`src/rtl/issue_ctrl_pkg.sv`:
```
// issue_ctrl_pkg: shared types and sizing constants for the issue controller
package issue_ctrl_pkg;
  localparam int ysyx_23060251_nreg   = 32;
  localparam int ysyx_23060251_infl_w = 3;
  typedef enum logic [1:0] {RUN, DRAIN, SERIAL} issue_state_e;
endpackage

```
`src/rtl/issue_scoreboard.sv`:
```
// issue_scoreboard: per-register pending-write counters, RAW/WAW hazard check, in-flight count
module issue_scoreboard
  import issue_ctrl_pkg::*;
#(
  parameter int NREG   = ysyx_23060251_nreg,
  parameter int CNT_W  = 2,
  parameter int INFL_W = ysyx_23060251_infl_w
) (
  input  logic       clk_i,
  input  logic       rst_i,
  input  logic [4:0] rs1_i,
  input  logic [4:0] rs2_i,
  input  logic       use_rs1_i,
  input  logic       use_rs2_i,
  input  logic [4:0] rd_i,
  input  logic       wen_i,
  input  logic       issue_i,
  input  logic       retire_i,
  input  logic       w_wen_i,
  input  logic [4:0] w_rd_i,
  output logic       hazard_o,
  output logic       infl_zero_o
);
  localparam logic [CNT_W-1:0]  CNT_MAX  = '1;
  localparam logic [INFL_W-1:0] INFL_MAX = '1;
  logic [CNT_W-1:0]  pend_q [NREG];
  logic [CNT_W-1:0]  pend_d [NREG];
  logic [NREG-1:0]   inc, dec;
  logic [INFL_W-1:0] infl_q, infl_d;
  // x0 is never tracked: inc/dec stay 0 for index 0, so its counter never leaves 0
  always_comb begin
    inc = '0;
    dec = '0;
    for (int i = 1; i < NREG; i++) begin
      inc[i] = issue_i & wen_i & (rd_i == 5'(i));
      dec[i] = retire_i & w_wen_i & (w_rd_i == 5'(i));
    end
    for (int i = 0; i < NREG; i++) pend_d[i] = pend_q[i] + CNT_W'(inc[i]) - CNT_W'(dec[i]);
    infl_d = infl_q + INFL_W'(issue_i) - INFL_W'(retire_i);
  end
  assign hazard_o = (use_rs1_i & |rs1_i & |pend_q[rs1_i])
                  | (use_rs2_i & |rs2_i & |pend_q[rs2_i])
                  | (wen_i & |rd_i & (pend_q[rd_i] == CNT_MAX));
  assign infl_zero_o = infl_q == '0;
  always_ff @(posedge clk_i) begin
    if (rst_i) begin
      for (int i = 0; i < NREG; i++) pend_q[i] <= '0;
      infl_q <= '0;
    end else begin
      pend_q <= pend_d;
      infl_q <= infl_d;
    end
  end
  always_ff @(posedge clk_i) begin
    if (!rst_i) begin
      for (int i = 1; i < NREG; i++) begin
        assert (!(inc[i] && !dec[i] && pend_q[i] == CNT_MAX));
        assert (!(dec[i] && !inc[i] && pend_q[i] == '0));
      end
      assert (!(issue_i && !retire_i && infl_q == INFL_MAX));
      assert (!(retire_i && !issue_i && infl_q == '0));
    end
  end
endmodule

```
`src/rtl/issue_ctrl.sv`:
```
// issue_ctrl: gates IDU -> ID/EX issue on scoreboard hazards, serialises system
// instructions and discards the decode slot on a branch redirect.
module issue_ctrl
  import issue_ctrl_pkg::*;
#(
  parameter int NREG   = ysyx_23060251_nreg,
  parameter int CNT_W  = 2,
  parameter int INFL_W = ysyx_23060251_infl_w
) (
  input  logic       clk_i,
  input  logic       rst_i,
  input  logic       d_valid_i,
  output logic       d_ready_o,
  input  logic [4:0] d_rs1_i,
  input  logic [4:0] d_rs2_i,
  input  logic       d_use_rs1_i,
  input  logic       d_use_rs2_i,
  input  logic [4:0] d_rd_i,
  input  logic       d_wenReg_i,
  input  logic       d_is_sys_i,
  output logic       E_valid_o,
  input  logic       E_ready_i,
  input  logic       redirect_i,
  input  logic       w_retire_i,
  input  logic       w_wenReg_i,
  input  logic [4:0] w_rd_i,
  input  logic       w_is_sys_i,
  output logic       stall_o
);
  issue_state_e state_q, state_d;
  logic hazard, infl_zero, can_issue, fire;
  issue_scoreboard #(.NREG(NREG), .CNT_W(CNT_W), .INFL_W(INFL_W)) u_sb (
    .clk_i       (clk_i),
    .rst_i       (rst_i),
    .rs1_i       (d_rs1_i),
    .rs2_i       (d_rs2_i),
    .use_rs1_i   (d_use_rs1_i),
    .use_rs2_i   (d_use_rs2_i),
    .rd_i        (d_rd_i),
    .wen_i       (d_wenReg_i),
    .issue_i     (fire),
    .retire_i    (w_retire_i),
    .w_wen_i     (w_wenReg_i),
    .w_rd_i      (w_rd_i),
    .hazard_o    (hazard),
    .infl_zero_o (infl_zero)
  );
  always_ff @(posedge clk_i) begin
    if (rst_i) state_q <= RUN;
    else state_q <= state_d;
  end
  // a redirect means any sys instruction waiting in DRAIN was wrong-path
  always_comb begin
    state_d = state_q;
    unique case (state_q)
      RUN:     if (d_valid_i & d_is_sys_i & ~redirect_i) state_d = !infl_zero ? DRAIN : fire ? SERIAL : RUN;
      DRAIN:   state_d = redirect_i ? RUN : fire ? SERIAL : DRAIN;
      SERIAL:  state_d = (w_retire_i & w_is_sys_i) ? RUN : SERIAL;
      default: state_d = RUN;
    endcase
  end
  always_comb begin
    can_issue = d_valid_i & ~hazard & ~redirect_i &
                (state_q == RUN ? ~(d_is_sys_i & ~infl_zero) : (state_q == DRAIN) & infl_zero);
    E_valid_o = ~rst_i & can_issue;
    fire      = E_valid_o & E_ready_i;
    d_ready_o = ~rst_i & (fire | (redirect_i & d_valid_i));
    stall_o   = ~rst_i & d_valid_i & ~d_ready_o;
  end
endmodule

```
`config.mk`:
```
export PLATFORM = ihp-sg13g2
export DESIGN_NAME = issue_ctrl
export DESIGN_NICKNAME = d
export VERILOG_FILES = /design/src/rtl/issue_ctrl_pkg.sv /design/src/rtl/issue_scoreboard.sv /design/src/rtl/issue_ctrl.sv
export SDC_FILE = /design/constraint.sdc
export NUM_CORES = 1
export LEC_CHECK = 0
export ABC_CLOCK_PERIOD_IN_PS = 1870
export BUFFER_PORTS_ARGS = -buffer_cell sg13g2_buf_2
export CORE_ASPECT_RATIO = 0.6
export CORE_MARGIN = 22
export CORE_UTILIZATION = 40
export DETAILED_ROUTE_END_ITERATION = 7
export SYNTH_ARGS = -nofsm -noshare
export SYNTH_HDL_FRONTEND = slang
export SYNTH_SLANG_ARGS = --single-unit
```
`constraint.sdc`:
```
create_clock -name clk_i -period 1.87 [get_ports clk_i]
set_clock_uncertainty 0.05 [all_clocks]
set_input_delay 0.2805 -clock clk_i [delete_from_list [all_inputs] [get_ports clk_i]]
set_output_delay 0.2805 -clock clk_i [all_outputs]
set_load 0.005 [all_outputs]
```
* Yosys cells after proc, flatten, opt, wreduce, memory -nomap -nowiden
Index checks and enable logic that the tools add are counted.
** Storage, ports and cells
- Output and inout bits :: 3
- Bits in registers :: 67
- Word-level logic and storage cells :: 286
- Input port bits :: 32
** Cells by class
- Bitwise logic cells :: 96
- Order comparisons :: 3
- Add/subtract/negate cells :: 64
- Multiplexer cells :: 17
- Eq/ne operators :: 66
- Reduce and logical (&&, ||, !) cells :: 7
** Operators with widths (number)
- 5-bit equality test (second input constant) :: 32
- 1-bit AND :: 84
- 5-bit by 4-bit equality test with 1-bit output (second input constant) :: 16
- 2-bit by 1-bit adder with 2-bit output :: 31
- 2-bit by 1-bit subtractor with 2-bit output :: 31
- 5-bit by 3-bit equality test with 1-bit output (second input constant) :: 8
- 2-bit binary-select mux with 5-bit select :: 3
- 2-bit 2-to-1 mux :: 12
- 5-bit by 2-bit equality test with 1-bit output (second input constant) :: 4
- 6-bit >= comparator (second input constant) :: 3
- 5-bit inverter with 6-bit output :: 3
- 5-bit OR reduction :: 3
- 5-bit by 1-bit equality test with 1-bit output (second input constant) :: 2
- 1-bit inverter :: 6
- 2-bit case mux with 3 select lines :: 1
- 2-bit equality test (second input constant) :: 2
- 2-bit OR reduction :: 2
- 3-bit by 1-bit adder with 3-bit output :: 1
- 3-bit logical NOT :: 1
- 1-bit OR :: 3
- 3-bit by 1-bit subtractor with 3-bit output :: 1
- 2-bit by 1-bit equality test with 1-bit output (second input constant) :: 1
- 2-bit logical NOT :: 1
- 2-bit != test (second input constant) :: 1
- 1-bit 2-to-1 mux :: 1

* Logic depth before layout (Yosys ltp)
Gate-level depths: netlist of the first run.
- Depth in word-level cells :: 18
- Mapped depth :: 12
- Gate-level depth less buffers :: 8

* By module
A second synthesis of the first run with hierarchy kept.
** Second synthesis, totals
- Cell total of the unflattened synthesis :: 666
- Area total of the unflattened synthesis :: 9667.0 um^2
** By module, submodules not included
- issue_scoreboard :: times used 1, cells each 642, area each 9362.2 um^2, seq. area each 3184.3 um^2
- issue_ctrl :: times used 1, cells each 24, area each 304.8 um^2, seq. area each 98.0 um^2

* Least setup slack after synthesis of the first run
OpenSTA, ideal clock, no wires.
- Path kind :: input to register
- Start :: input port d_rd_i[1]
- End :: register u_sb.pend_q[17] (netlist bit)
- Library setup time :: 122 ps
- Buffers on the path :: 3
- Stages on the path :: 11
- Arrival :: 1675 ps
- Setup slack :: 23 ps
- Required time :: 1698 ps
- Path through :: buf_8 -> mux4_1 -> and2_1 -> nor4_1 -> nor4_1 -> a221oi_1 -> buf_8 -> buf_16 -> nand4_1 -> mux2_1 -> mux2_1
** Between the ends
- Longest elaborated chain between the ends :: 17
- Elaborated cells on any way between the ends :: 20
- Those cells by class :: 2 x add/sub; 2 x eq/ne; 3 x mux; 12 x bitwise; 1 x reduce/logical
** RTL lines
- start: declaration :: RTL line issue_ctrl.sv:18 : input logic [4:0] d_rd_i,
- 5-bit inverter with 6-bit output (not written as such) :: RTL line issue_scoreboard.sv:43 : | (wen_i & |rd_i & (pend_q[rd_i] == CNT_MAX));
- 2-bit binary-select mux with 5-bit select :: RTL line issue_scoreboard.sv:43
- 2-bit 2-to-1 mux (not written as such) (2 in series) :: RTL line issue_scoreboard.sv:43
- 2-bit equality test :: RTL line issue_scoreboard.sv:43
- 1-bit AND :: RTL line issue_scoreboard.sv:43
- 1-bit OR :: RTL line issue_scoreboard.sv:43
- 1-bit inverter :: RTL line issue_ctrl.sv:63 : can_issue = d_valid_i & ~hazard & ~redirect_i &
- 1-bit AND (3 in series) :: RTL line issue_ctrl.sv:63
- 1-bit AND :: RTL line issue_ctrl.sv:65 : E_valid_o = ~rst_i & can_issue;
- 1-bit AND :: RTL line issue_ctrl.sv:66 : fire = E_valid_o & E_ready_i;
- 1-bit AND :: RTL line issue_scoreboard.sv:35 : inc[i] = issue_i & wen_i & (rd_i == 5'(i));
- 1-bit AND (*) :: RTL line issue_scoreboard.sv:35
- 2-bit by 1-bit adder with 2-bit output (*) :: RTL line issue_scoreboard.sv:38 : for (int i = 0; i < NREG; i++) pend_d[i] = pend_q[i] + CNT_W'(inc[i]) - CNT_W'(dec[i]);
- 2-bit by 1-bit subtractor with 2-bit output (*) :: RTL line issue_scoreboard.sv:38
- end signal: assignment :: RTL line issue_scoreboard.sv:50 : pend_q <= pend_d;
- end: declaration :: RTL line issue_scoreboard.sv:26 : logic [CNT_W-1:0] pend_q [NREG];
Every way passes the cells marked *; elsewhere a longest branch is shown, timed or not. The select of a mux whose other input is x is not followed.
A chain may end at the register's enable or synchronous reset.

* Worst setup path in the final report of the first run
- Start :: register u_sb.pend_q[33] (netlist bit)
- End :: output port stall_o
** Between the ends
- Longest elaborated chain between the ends :: 17
- Elaborated cells on any way between the ends :: 27
- Those cells by class :: 1 x eq/ne; 9 x mux; 15 x bitwise; 2 x reduce/logical
** RTL lines
- 2-bit binary-select mux with 5-bit select, on equally long branches :: RTL line issue_scoreboard.sv:41, issue_scoreboard.sv:42
- 2-bit 2-to-1 mux, on equally long branches (2 in series) :: RTL line issue_scoreboard.sv:41, issue_scoreboard.sv:42
- 2-bit OR reduction, on equally long branches :: RTL line issue_scoreboard.sv:41, issue_scoreboard.sv:42
- 1-bit AND, on equally long branches :: RTL line issue_scoreboard.sv:41, issue_scoreboard.sv:42
- 1-bit OR :: RTL line issue_scoreboard.sv:42 : | (use_rs2_i & |rs2_i & |pend_q[rs2_i])
- 1-bit OR (*) :: RTL line issue_scoreboard.sv:43
- 1-bit inverter (*) :: RTL line issue_ctrl.sv:63
- 1-bit AND (*) (3 in series) :: RTL line issue_ctrl.sv:63
- 1-bit AND (*) :: RTL line issue_ctrl.sv:65
- 1-bit AND (*) :: RTL line issue_ctrl.sv:66
- 1-bit OR (*) :: RTL line issue_ctrl.sv:67 : d_ready_o = ~rst_i & (fire | (redirect_i & d_valid_i));
- 1-bit AND (*) :: RTL line issue_ctrl.sv:67
- 1-bit inverter (*) :: RTL line issue_ctrl.sv:68 : stall_o = ~rst_i & d_valid_i & ~d_ready_o;
- 1-bit AND (*) :: RTL line issue_ctrl.sv:68
- end: declaration :: RTL line issue_ctrl.sv:28 : output logic stall_o
Marks and branches as above.

==> qor.csv, run 1 <==
metric;value;unit
outcome;complete, but fails checks;
violations;max-fanout violations, negative setup slack;
cts-root-buf;buf_8;
crit_type;reg -> out;
grt_pass1_wl;39600;um
numPlacedInstances;973;
grt_max_degree;17;
final_antenna_net_count;0;
routed-wl-metal3;14500;um
grtUsageTotal;8.14;%
fillCellCount;1545;
r2r_start;u_sb.pend_q[0];
yosys.cell_types.count;37;
yosys_warnings;1;
slew_viol_final;0;
chipWidth;256;um
layout_min_cycle_time;2.29;ns
dp_slack;-0.471;ns
synth_area;10800;um2
power_leakage;855;nW
p_total;4.31;mW
hold_ws;0.190;ns
wl_metal2;11300;um
die_h;171;um
dr_wl_metal4;807;um
drive_above_1_share;13.8;%
path_cells;nor2_1, buf_2, mux4_1, mux2_1, a221oi_1, a221oi_1, buf_8, and4_1, buf_8, buf_2, nor3_2, buf_2;
max_freq;436;MHz
placed_cell_area;12600;um2
drv_fanout;1;
tns;-21.34;ns
io_pins;35;
drtIter0Drc;265;
critPathRequiredTime;1.54;ns
ir_drop;14.1;mV
finalHoldViolCount;0;
syn_to_final_growth;29.9;%
avgSynthCellArea;15.3;um2
worst_pin_slew;0.434;ns
clock_latency;0.30;ns
setup_viol;70;
drc;0;
hpwl;21500;um
critPathArrivalTime;1.96;ns
crit_top_cell;buf_2;
cts.htree.levels;4;
die_area;43800;um2
worst-path-buf-inv;5;
synthCells;703;
r2r_slack;-0.42;ns
placementRows;33;
worstSetupEndpoint;stall_o;
cts_tree;built;
r2r.worst_path.cells;15;
finalCritPeriodShare;123;%
slowest_delay;0.25;ns
postLayoutCoreUtil;53.0;%
reg2reg_to;u_sb.pend_q[47];
portBuffers;34;
via_per_inst;5.58;
wire_per_inst;25.9;um
initial_utilization;40.8;%
crit_family;buffers and inverters;
ys_ff_latch;67;
finalWirelength;26800;um
cts-buffers-inserted;17;
postLayoutCellArea;14000;um2
finalWorstSetupSlack;-0.423;ns
critPathLaunch;u_sb.pend_q[33];
min_path_type;in -> reg;
routabilityCongestion;0.518;
final_cell_count_no_fill;1038;
grt_pass1_vias;5986;
num_vias;5792;
ys_seq_area_share;30.4;%
power.density;308;nW/um2
cp-end-kind;output pin;
core_area;26400;um2
antenna_cells;0;
critPathSlowestCell;a221oi_1;
maxCapViolCount;0;
final_nets;1059;
cp_max_fo;4;
path_clk_slew;0.03;ns
worstSetupStartpointType;flop;
ctsLongestPathBuffers;2;
drt_pre_antenna_iters;4;
tap_cells;0;
rsz0062_at_grt;yes;
overflow;0;
antenna_found_initial;0;
cp.depth;12;
slew_headroom;82.7;%
cts_sinks;67;
[cells in the final DEF, fill, tap and decap left out, drive strengths merged]
cell type,instances
and4,2
tiehi,67
a21o,2
nand2b,16
inv,23
nor4,6
a21oi,12
dfrbpq,67
o21ai,25
a22oi,7
nor2b,54
or2,21
or3,18
a221oi,8
mux2,71
buf,309
xor2,9
xnor2,23
nand2,45
nand4,33
nand3,9
and2,29
nor3,16
and3,2
nor2,138
nand3b,5
mux4,21
[Yosys cell counts, drive strengths merged]
library cell | count | area [um2]
buf | 51 | 847
or2 | 21 | 194
dfrbpq | 67 | 3280
nand3b | 5 | 63.5
and4 | 2 | 29.0
nand4 | 33 | 359
nor2b | 54 | 494
or3 | 18 | 232
tiehi | 1 | 7.26
mux2 | 71 | 1290
a221oi | 8 | 116
o21ai | 25 | 227
mux4 | 21 | 800
xor2 | 9 | 131
and3 | 2 | 25.4
xnor2 | 23 | 334
and2 | 29 | 263
nand2b | 16 | 145
nand3 | 9 | 81.6
a21o | 2 | 25.4
a22oi | 7 | 75.9
nor3 | 16 | 145
nand2 | 45 | 327
nor2 | 138 | 1000
dlygate4sd2 | 2 | 29.0
nor4 | 6 | 65.3
a21oi | 12 | 109
inv | 10 | 85.3
[per-layer routing]
metal	GRT usage (%)	part of all wire [%]	vias up
Metal3	16.6	54	122
Metal4	0	3.0	7
Metal1	-	-	3085
Metal5	0	0.78	-
Metal2	15.8	42	2578
[worst min path at each step]
stage | startpoint | end | cells after the start
2_1_floorplan | state_q[1] | state_q[0] | 2
3_3_place_gp | state_q[1] | state_q[0] | 2
4_1_cts | w_is_sys_i | state_q[1] | 4
6_report | w_is_sys_i | state_q[1] | 4
3_5_place_dp | state_q[1] | state_q[0] | 2
5_1_grt | w_is_sys_i | state_q[1] | 4
[flip-flops by register name, summed over array words and instances (netlist names)]
signal       cells
u_sb.pend_q     62
state_q          2
u_sb.infl_q      3
[area by class of cell]
cell class | count | area, um2 | share of cell area [%]
Multi-Input combinational cell | 572 | 6590 | 47.0
Sequential cell | 67 | 3290 | 23.5
Timing Repair Buffer | 292 | 2730 | 19.5
Clock buffer | 17 | 749 | 5.35
Tie cell | 67 | 486 | 3.47
Inverter | 10 | 85.3 | 0.609
Clock inverter | 13 | 70.8 | 0.505
[logic make-up (layout without fill, tap and decap cells)]
| family | Yosys count | after routing | share of synthesized area [%] |
|---|---|---|---|
| buf+inv | 63 | 332 | 8.92 |
| simple gates | 394 | 394 | 31.8 |
| other cells | 1 | 67 | 0.0673 |
| xor+xnor | 32 | 32 | 4.31 |
| compound gates | 54 | 54 | 5.13 |
| mux | 92 | 92 | 19.4 |
| flops | 67 | 67 | 30.4 |
[where the power goes]
| group | internal (mW) | switching [mW] |
|---|---|---|
| clock network | 1.30 | 0.570 |
| logic | 0.241 | 0.230 |
| registers | 1.96 | 0.00900 |
[worst min-delay path, cell delays in order]
cell and delay [ns]:
buf_2 0.05, nand2_1 0.05, a22oi_1 0.07, nor2_1 0.05
[what timing repair did]
action,in CTS,in global routing
pin swaps,41,4
setup endpoints to repair,69,70
gates resized for setup,36,19
setup buffers,29,10
hold buffers,0,0
Power figures use the tool's default switching activity.
==> inputs of run 2 (changes only) <==
- BUFFER_PORTS_ARGS: -buffer_cell sg13g2_buf_2 -> -buffer_cell sg13g2_buf_4
==> run 2 against run 1 <==
Flip-flop and latch count is the same. Largest power group unchanged. Setup slack gained 0.098 ns. The run still ends with max-fanout violations, negative setup slack unresolved. Total power is essentially flat.
==> qor.csv, run 2 (synthesized netlist as in run 1, its figures left out) <==
metric;value;unit;change
final_cell_count_no_fill;1010;;-2.7%
drtIter0Drc;238;;-10%
drv_fanout;1;;unchanged
final_antenna_net_count;0;;unchanged
maxCapViolCount;0;;unchanged
crit_type;reg -> out;;
wl_metal2;11300;um;+0.36%
overflow;0;;unchanged
power.share.clock;43.2;%;-0.2 points
regArea;3290;um2;-0.17%
drive_above_1_share;15.0;%;+1.2 points
initial_utilization;40.8;%;unchanged
ir_drop;11.2;mV;-20%
via_per_inst;5.75;;+3.1%
finalHoldViolCount;0;;unchanged
largestRegisters;u_sb.pend_q (62), u_sb.infl_q (3), state_q (2);;
min_from;rst_i;;
cts.htree.levels;4;;unchanged
largest_reg_flops;62;;unchanged
numPlacedInstances;963;;-1.0%
postLayoutCoreUtil;53.4;%;+0.31 points
cp-end-kind;output pin;;
io_pins;35;;unchanged
reg2reg_to;u_sb.infl_q[2];;
violations;max-fanout violations, negative setup slack;;
core_area;26400;um2;unchanged
path_clk_slew;0.03;ns;about the same
critPathSlowestCell;and4_2;;
routed-wl-metal3;14200;um;-2.2%
cts-root-buf;buf_8;;
hold_depth;3;;-1
power_leakage;863;nW;+0.99%
critPathArrivalTime;1.86;ns;-0.10 ns
postCtsHoldBufs;0;;unchanged
r2r_slack;-0.21;ns;+0.21 ns
switchingPower;0.800;mW;-1.0%
drc;0;;unchanged
die_area;43800;um2;unchanged
final_common_cell;buf_1;;
grtUsageTotal;8.15;%;about the same
die_h;171;um;unchanged
chipWidth;256;um;unchanged
syn_to_final_growth;30.7;%;
postLayoutCellArea;14100;um2;+0.58%
finalWirelength;26300;um;-2.0%
rsz0062_at_grt;yes;;
antenna_cells;0;;unchanged
cts-buffers-inserted;17;;unchanged
min_path_type;in -> reg;;
p_int;3.52;mW;+0.33%
slowest_delay;0.23;ns;-0.02 ns
path_cells;nor2_2, mux4_1, mux2_1, buf_1, a22oi_1, a221oi_1, buf_2, and4_2, buf_2, nor3_2, buf_4;;
dp_slack;-0.392;ns;+0.0787 ns
r2r_start;u_sb.pend_q[33];;
wire_per_inst;26.0;um;+0.67%
fillCellCount;1488;;-3.7%
portBuffers;34;;unchanged
finalCritPeriodShare;117;%;-5.2 points
cts_sinks;67;;unchanged
outcome;complete, but fails checks;;
crit_top_cell;buf_2;;
final_cell_mix;159 x buf_1, 129 x nor2_1, 71 x mux2_1;;
r2r.worst_path.cells;12;;-3
clock_latency;0.30;ns;about the same
grt_pass1_vias;6058;;+1.2%
finalWorstSetupSlack;-0.325;ns;+0.0980 ns
worst_pin_slew;0.326;ns;-0.109 ns
slew_viol_final;0;;unchanged
largest-register;u_sb.pend_q;;
seqPwrFrac;45.7;%;about the same
max_freq;456;MHz;+4.5%
slew_headroom;87.0;%;+4.3 points
setup_viol;70;;unchanged
cp_max_fo;3;;-1
p_sw_share;18.5;%;-0.20 points
ctsLongestPathBuffers;2;;unchanged
comb_power_share;11.2;%;+0.3 points
multi_input_area;6620;um2;+0.50%
num_vias;5808;;+0.28%
cts_tree;built;;
p_total;4.32;mW;about the same
worstHoldEndpoint;state_q[1];;
power.density;306;nW/um2;-0.50%
routabilityCongestion;0.506;;-2.3%
hpwl;21300;um;-0.86%
layout_min_cycle_time;2.20;ns;-0.0980 ns
tap_cells;0;;unchanged
grt_max_degree;17;;unchanged
placed_cell_area;12700;um2;+0.80%
worstSetupStartpointType;flop;;
placementRows;33;;unchanged
drt_pre_antenna_iters;4;;unchanged
antenna_found_initial;0;;unchanged
dr_wl_metal4;598;um;-26%
critPathRequiredTime;1.54;ns;about the same
final_nets;1031;;-2.6%
grt_pass1_wl;39900;um;+0.64%
-- run 2: per-layer routing --
metal	share of wire, %	GRT usage (%)	vias to the layer above
Metal5	0.56	0.236	-
Metal4	2.3	0.0715	7
Metal3	54	15.9	114
Metal2	43	16.4	2651
Metal1	-	-	3036
-- run 2: worst max-delay path: cells and delay by family, from the launching register on --
kind | cells | cell delay [ns]
flip-flops | 1 | 0.19
AND/OR/NAND/NOR | 3 | 0.39
buffers and inverters | 4 | 0.39
multiplexers | 2 | 0.30
AO/OA/AOI/OAI | 2 | 0.28
-- run 2: stage by stage --
stage / TNS, ns / hold slack, ns
2_1_floorplan: 0 / 0.270
3_3_place_gp: -16.76 / 0.291
3_5_place_dp: -19.48 / 0.289
4_1_cts: -7.18 / 0.146
5_1_grt: -14.84 / 0.179
6_report: -7.45 / 0.179
-- run 2: worst max-delay path by stage --
stage	depth (start not counted)	slack, ns	endpoint	from
finish	11	-0.33	stall_o	u_sb.pend_q[33]
global route	11	-0.44	stall_o	u_sb.pend_q[33]
global placement	12	-0.35	u_sb.pend_q[29]	d_rd_i[1]
CTS	11	-0.33	stall_o	u_sb.pend_q[51]
floorplan	11	0.02	u_sb.pend_q[17]	d_rd_i[1]
detailed placement	12	-0.39	u_sb.pend_q[27]	d_rd_i[1]
-- run 2: what timing repair did --
action,CTS,global route
setup buffers,17,12
hold endpoints to repair,0,0
gates resized for setup,32,35
pin swaps,30,11
setup endpoints to repair,70,70
-- run 2: cell type report --
class | instances | share of cell area (%)
Tie cell | 67 | 3.45
Multi-Input combinational cell | 572 | 47.0
Sequential cell | 67 | 23.3
Clock inverter | 13 | 0.502
Timing Repair Buffer | 264 | 19.8
Inverter | 10 | 0.605
Clock buffer | 17 | 5.32
-- run 2: power groups by stage --
stage               combinational [mW]  clock, mW  sequential [mW]
floorplan                        0.308          0             1.99
global placement                 0.413          0             1.99
detailed placement               0.418          0             1.99
CTS                              0.467       1.89             1.97
global route                     0.514       1.96             1.97
finish                           0.482       1.86             1.97
==> inputs of run 3 (changes only) <==
- CORE_UTILIZATION: 40 -> 54
- PLACE_DENSITY: default -> 0.75
==> run 3 against run 2 <==
The run still ends with max-fanout violations, negative setup slack unresolved. Clock power hardly changed. Flip-flop and latch count stayed put. Routed wire length is 0.16% lower. Worst hold slack better by 0.012 ns. Core utilization is 18 points higher. Register-to-register slack worse by 0.08 ns. Die area is 21% lower. Critical path depth is 1 lower. Non-clock buffer count is 13 lower. Combinational power is 7.3% lower. Largest cell class unchanged. Largest power group unchanged.
==> qor.csv, run 3 (synthesized netlist as in run 1, its figures left out) <==
metric;value;unit;change
outcome;complete, but fails checks;;
violations;max-fanout violations, negative setup slack;;
drv_fanout;1;;unchanged
finalWorstSetupSlack;-0.388;ns;-0.0625 ns
numPlacedInstances;944;;-2.0%
cts.htree.levels;4;;unchanged
die_area;34700;um2;-21%
rsz0062_at_grt;yes;;
drc;0;;unchanged
critPathRequiredTime;1.54;ns;about the same
num_vias;5994;;+3.2%
placementRows;28;;-15%
ctsLongestPathBuffers;2;;unchanged
crit_top_cell;buf_8;;
final_cell_mix;172 x buf_1, 125 x nor2_1, 71 x mux2_1;;
largest_reg_flops;62;;unchanged
via_per_inst;6.01;;+4.5%
wire_per_inst;26.3;um;+1.1%
cts-buffers-inserted;17;;unchanged
routabilityCongestion;0.544;;+7.7%
chipWidth;226;um;-12%
setup_viol;70;;unchanged
slew_viol_final;0;;unchanged
grt_pass1_vias;5832;;-3.7%
postLayoutCoreUtil;71.3;%;+18 points
hpwl;20900;um;-1.9%
worst_pin_slew;0.405;ns;+0.0791 ns
crit_type;reg -> out;;
p_total;4.29;mW;-0.64%
cp_max_fo;8;;+5
overflow;0;;unchanged
path_cells;or2_1, mux4_1, a221oi_1, nor2b_1, a221oi_1, buf_8, buf_4, buf_8, and3_1, buf_8;;
worstSetupStartpointType;flop;;
final_cell_count_no_fill;997;;-1.3%
largest-register;u_sb.pend_q;;
placed_cell_area;12600;um2;-1.2%
power_leakage;444;nW;-49%
antenna_cells;0;;unchanged
power.density;313;nW/um2;+2.0%
syn_to_final_growth;27.3;%;
postCtsHoldBufs;0;;unchanged
grtUsageTotal;10.1;%;+1.9 points
grt_pass1_wl;40100;um;+0.45%
grt_max_degree;17;;unchanged
drt_pre_antenna_iters;5;;+1
finalWirelength;26300;um;-0.16%
r2r_start;u_sb.pend_q[28];;
final_nets;1018;;-1.3%
max_freq;443;MHz;-2.8%
critPathArrivalTime;1.93;ns;+0.07 ns
maxCapViolCount;0;;unchanged
drtIter0Drc;362;;+52%
layout_min_cycle_time;2.26;ns;+0.0625 ns
cts_tree;built;;
slowest_delay;0.24;ns;about the same
path_clk_slew;0.03;ns;about the same
io_pins;35;;unchanged
clock_latency;0.30;ns;about the same
ir_drop;16.3;mV;+45%
tap_cells;0;;unchanged
cp-end-kind;output pin;;
final_common_cell;buf_1;;
die_h;153;um;-10%
largestRegisters;u_sb.pend_q (62), u_sb.infl_q (3), state_q (2);;
final_antenna_net_count;0;;unchanged
initial_utilization;56.0;%;+15 points
core_area;19300;um2;-27%
antenna_found_initial;0;;unchanged
postLayoutCellArea;13700;um2;-2.6%
slew_headroom;83.9;%;-3.2 points
drive_above_1_share;12.7;%;-2.2 points
cts_sinks;67;;unchanged
finalCritPeriodShare;121;%;+3.3 points
cts-root-buf;buf_8;;
finalHoldViolCount;0;;unchanged
critPathLaunch;u_sb.pend_q[28];;
min_path_type;in -> reg;;
critPathSlowestCell;a221oi_1;;
portBuffers;34;;unchanged
dp_slack;-0.334;ns;+0.0585 ns
min_from;w_is_sys_i;;
run 3: changes by cell type in the layout (fill, tap and decap cells not counted), moves of 2 or more:
cell / change
buf_1: +13
buf_16: -4
buf_2: -16
buf_8: -5
dfrbpq_1: -2
dfrbpq_2: +2
nor2_1: -4
nor2_2: +4
run 3: final cells by class:
type	count	area, um2
Multi-Input combinational cell	572	6620
Inverter	10	85.3
Tie cell	67	486
Clock inverter	13	70.8
Timing Repair Buffer	251	2420
Fill cell	909	5530
Sequential cell	67	3290
Clock buffer	17	749
run 3: what timing repair did:
action / CTS / global route
pin swaps: 37 / 11
resized for setup: 26 / 7
endpoints found under the setup margin: 70 / 70
setup buffers: 20 / 5
run 3: per-layer routing:
layer / up-vias / GRT usage, % / wire [um]
Metal2: 2767 / 23.3 / 12500
Metal1: 3004 / - / -
Metal4: 6 / 0.115 / 1010
Metal3: 217 / 17.5 / 12600
Metal5: - / 0 / 110
run 3: final timing paths:
| path | slack [ns] | cells after the start | end |
|---|---|---|---|
| worst max-delay path | -0.39 | 10 | E_valid_o |
| worst min-delay path | 0.19 | 4 | state_q[1] |
| worst max register to register | -0.29 | 13 | u_sb.pend_q[31] |
| worst min register to register | 0.32 | 2 | state_q[0] |
run 3: report_power, final:
group | total (mW) | switching, mW | internal [mW]
Clock | 1.87 | 0.568 | 1.30
Sequential | 1.97 | 0.0100 | 1.96
Combinational | 0.447 | 0.223 | 0.224
run 3: critical path, delay by kind of cell (launching register included):
family / cells / cell delay, ns
multiplexers: 1 / 0.20
AND/OR/NAND/NOR: 3 / 0.39
AO/OA/AOI/OAI: 2 / 0.42
flip-flops: 1 / 0.19
buffers and inverters: 4 / 0.42
run 3: through the flow:
| stage | hold WS [ns] | TNS (ns) |
|---|---|---|
| after detailed placement | 0.305 | -15.58 |
| final | 0.191 | -12.91 |
| after CTS | 0.163 | -8.08 |
| after global placement | 0.290 | -12.01 |
| after floorplan | 0.270 | 0 |
| after global routing | 0.169 | -18.35 |
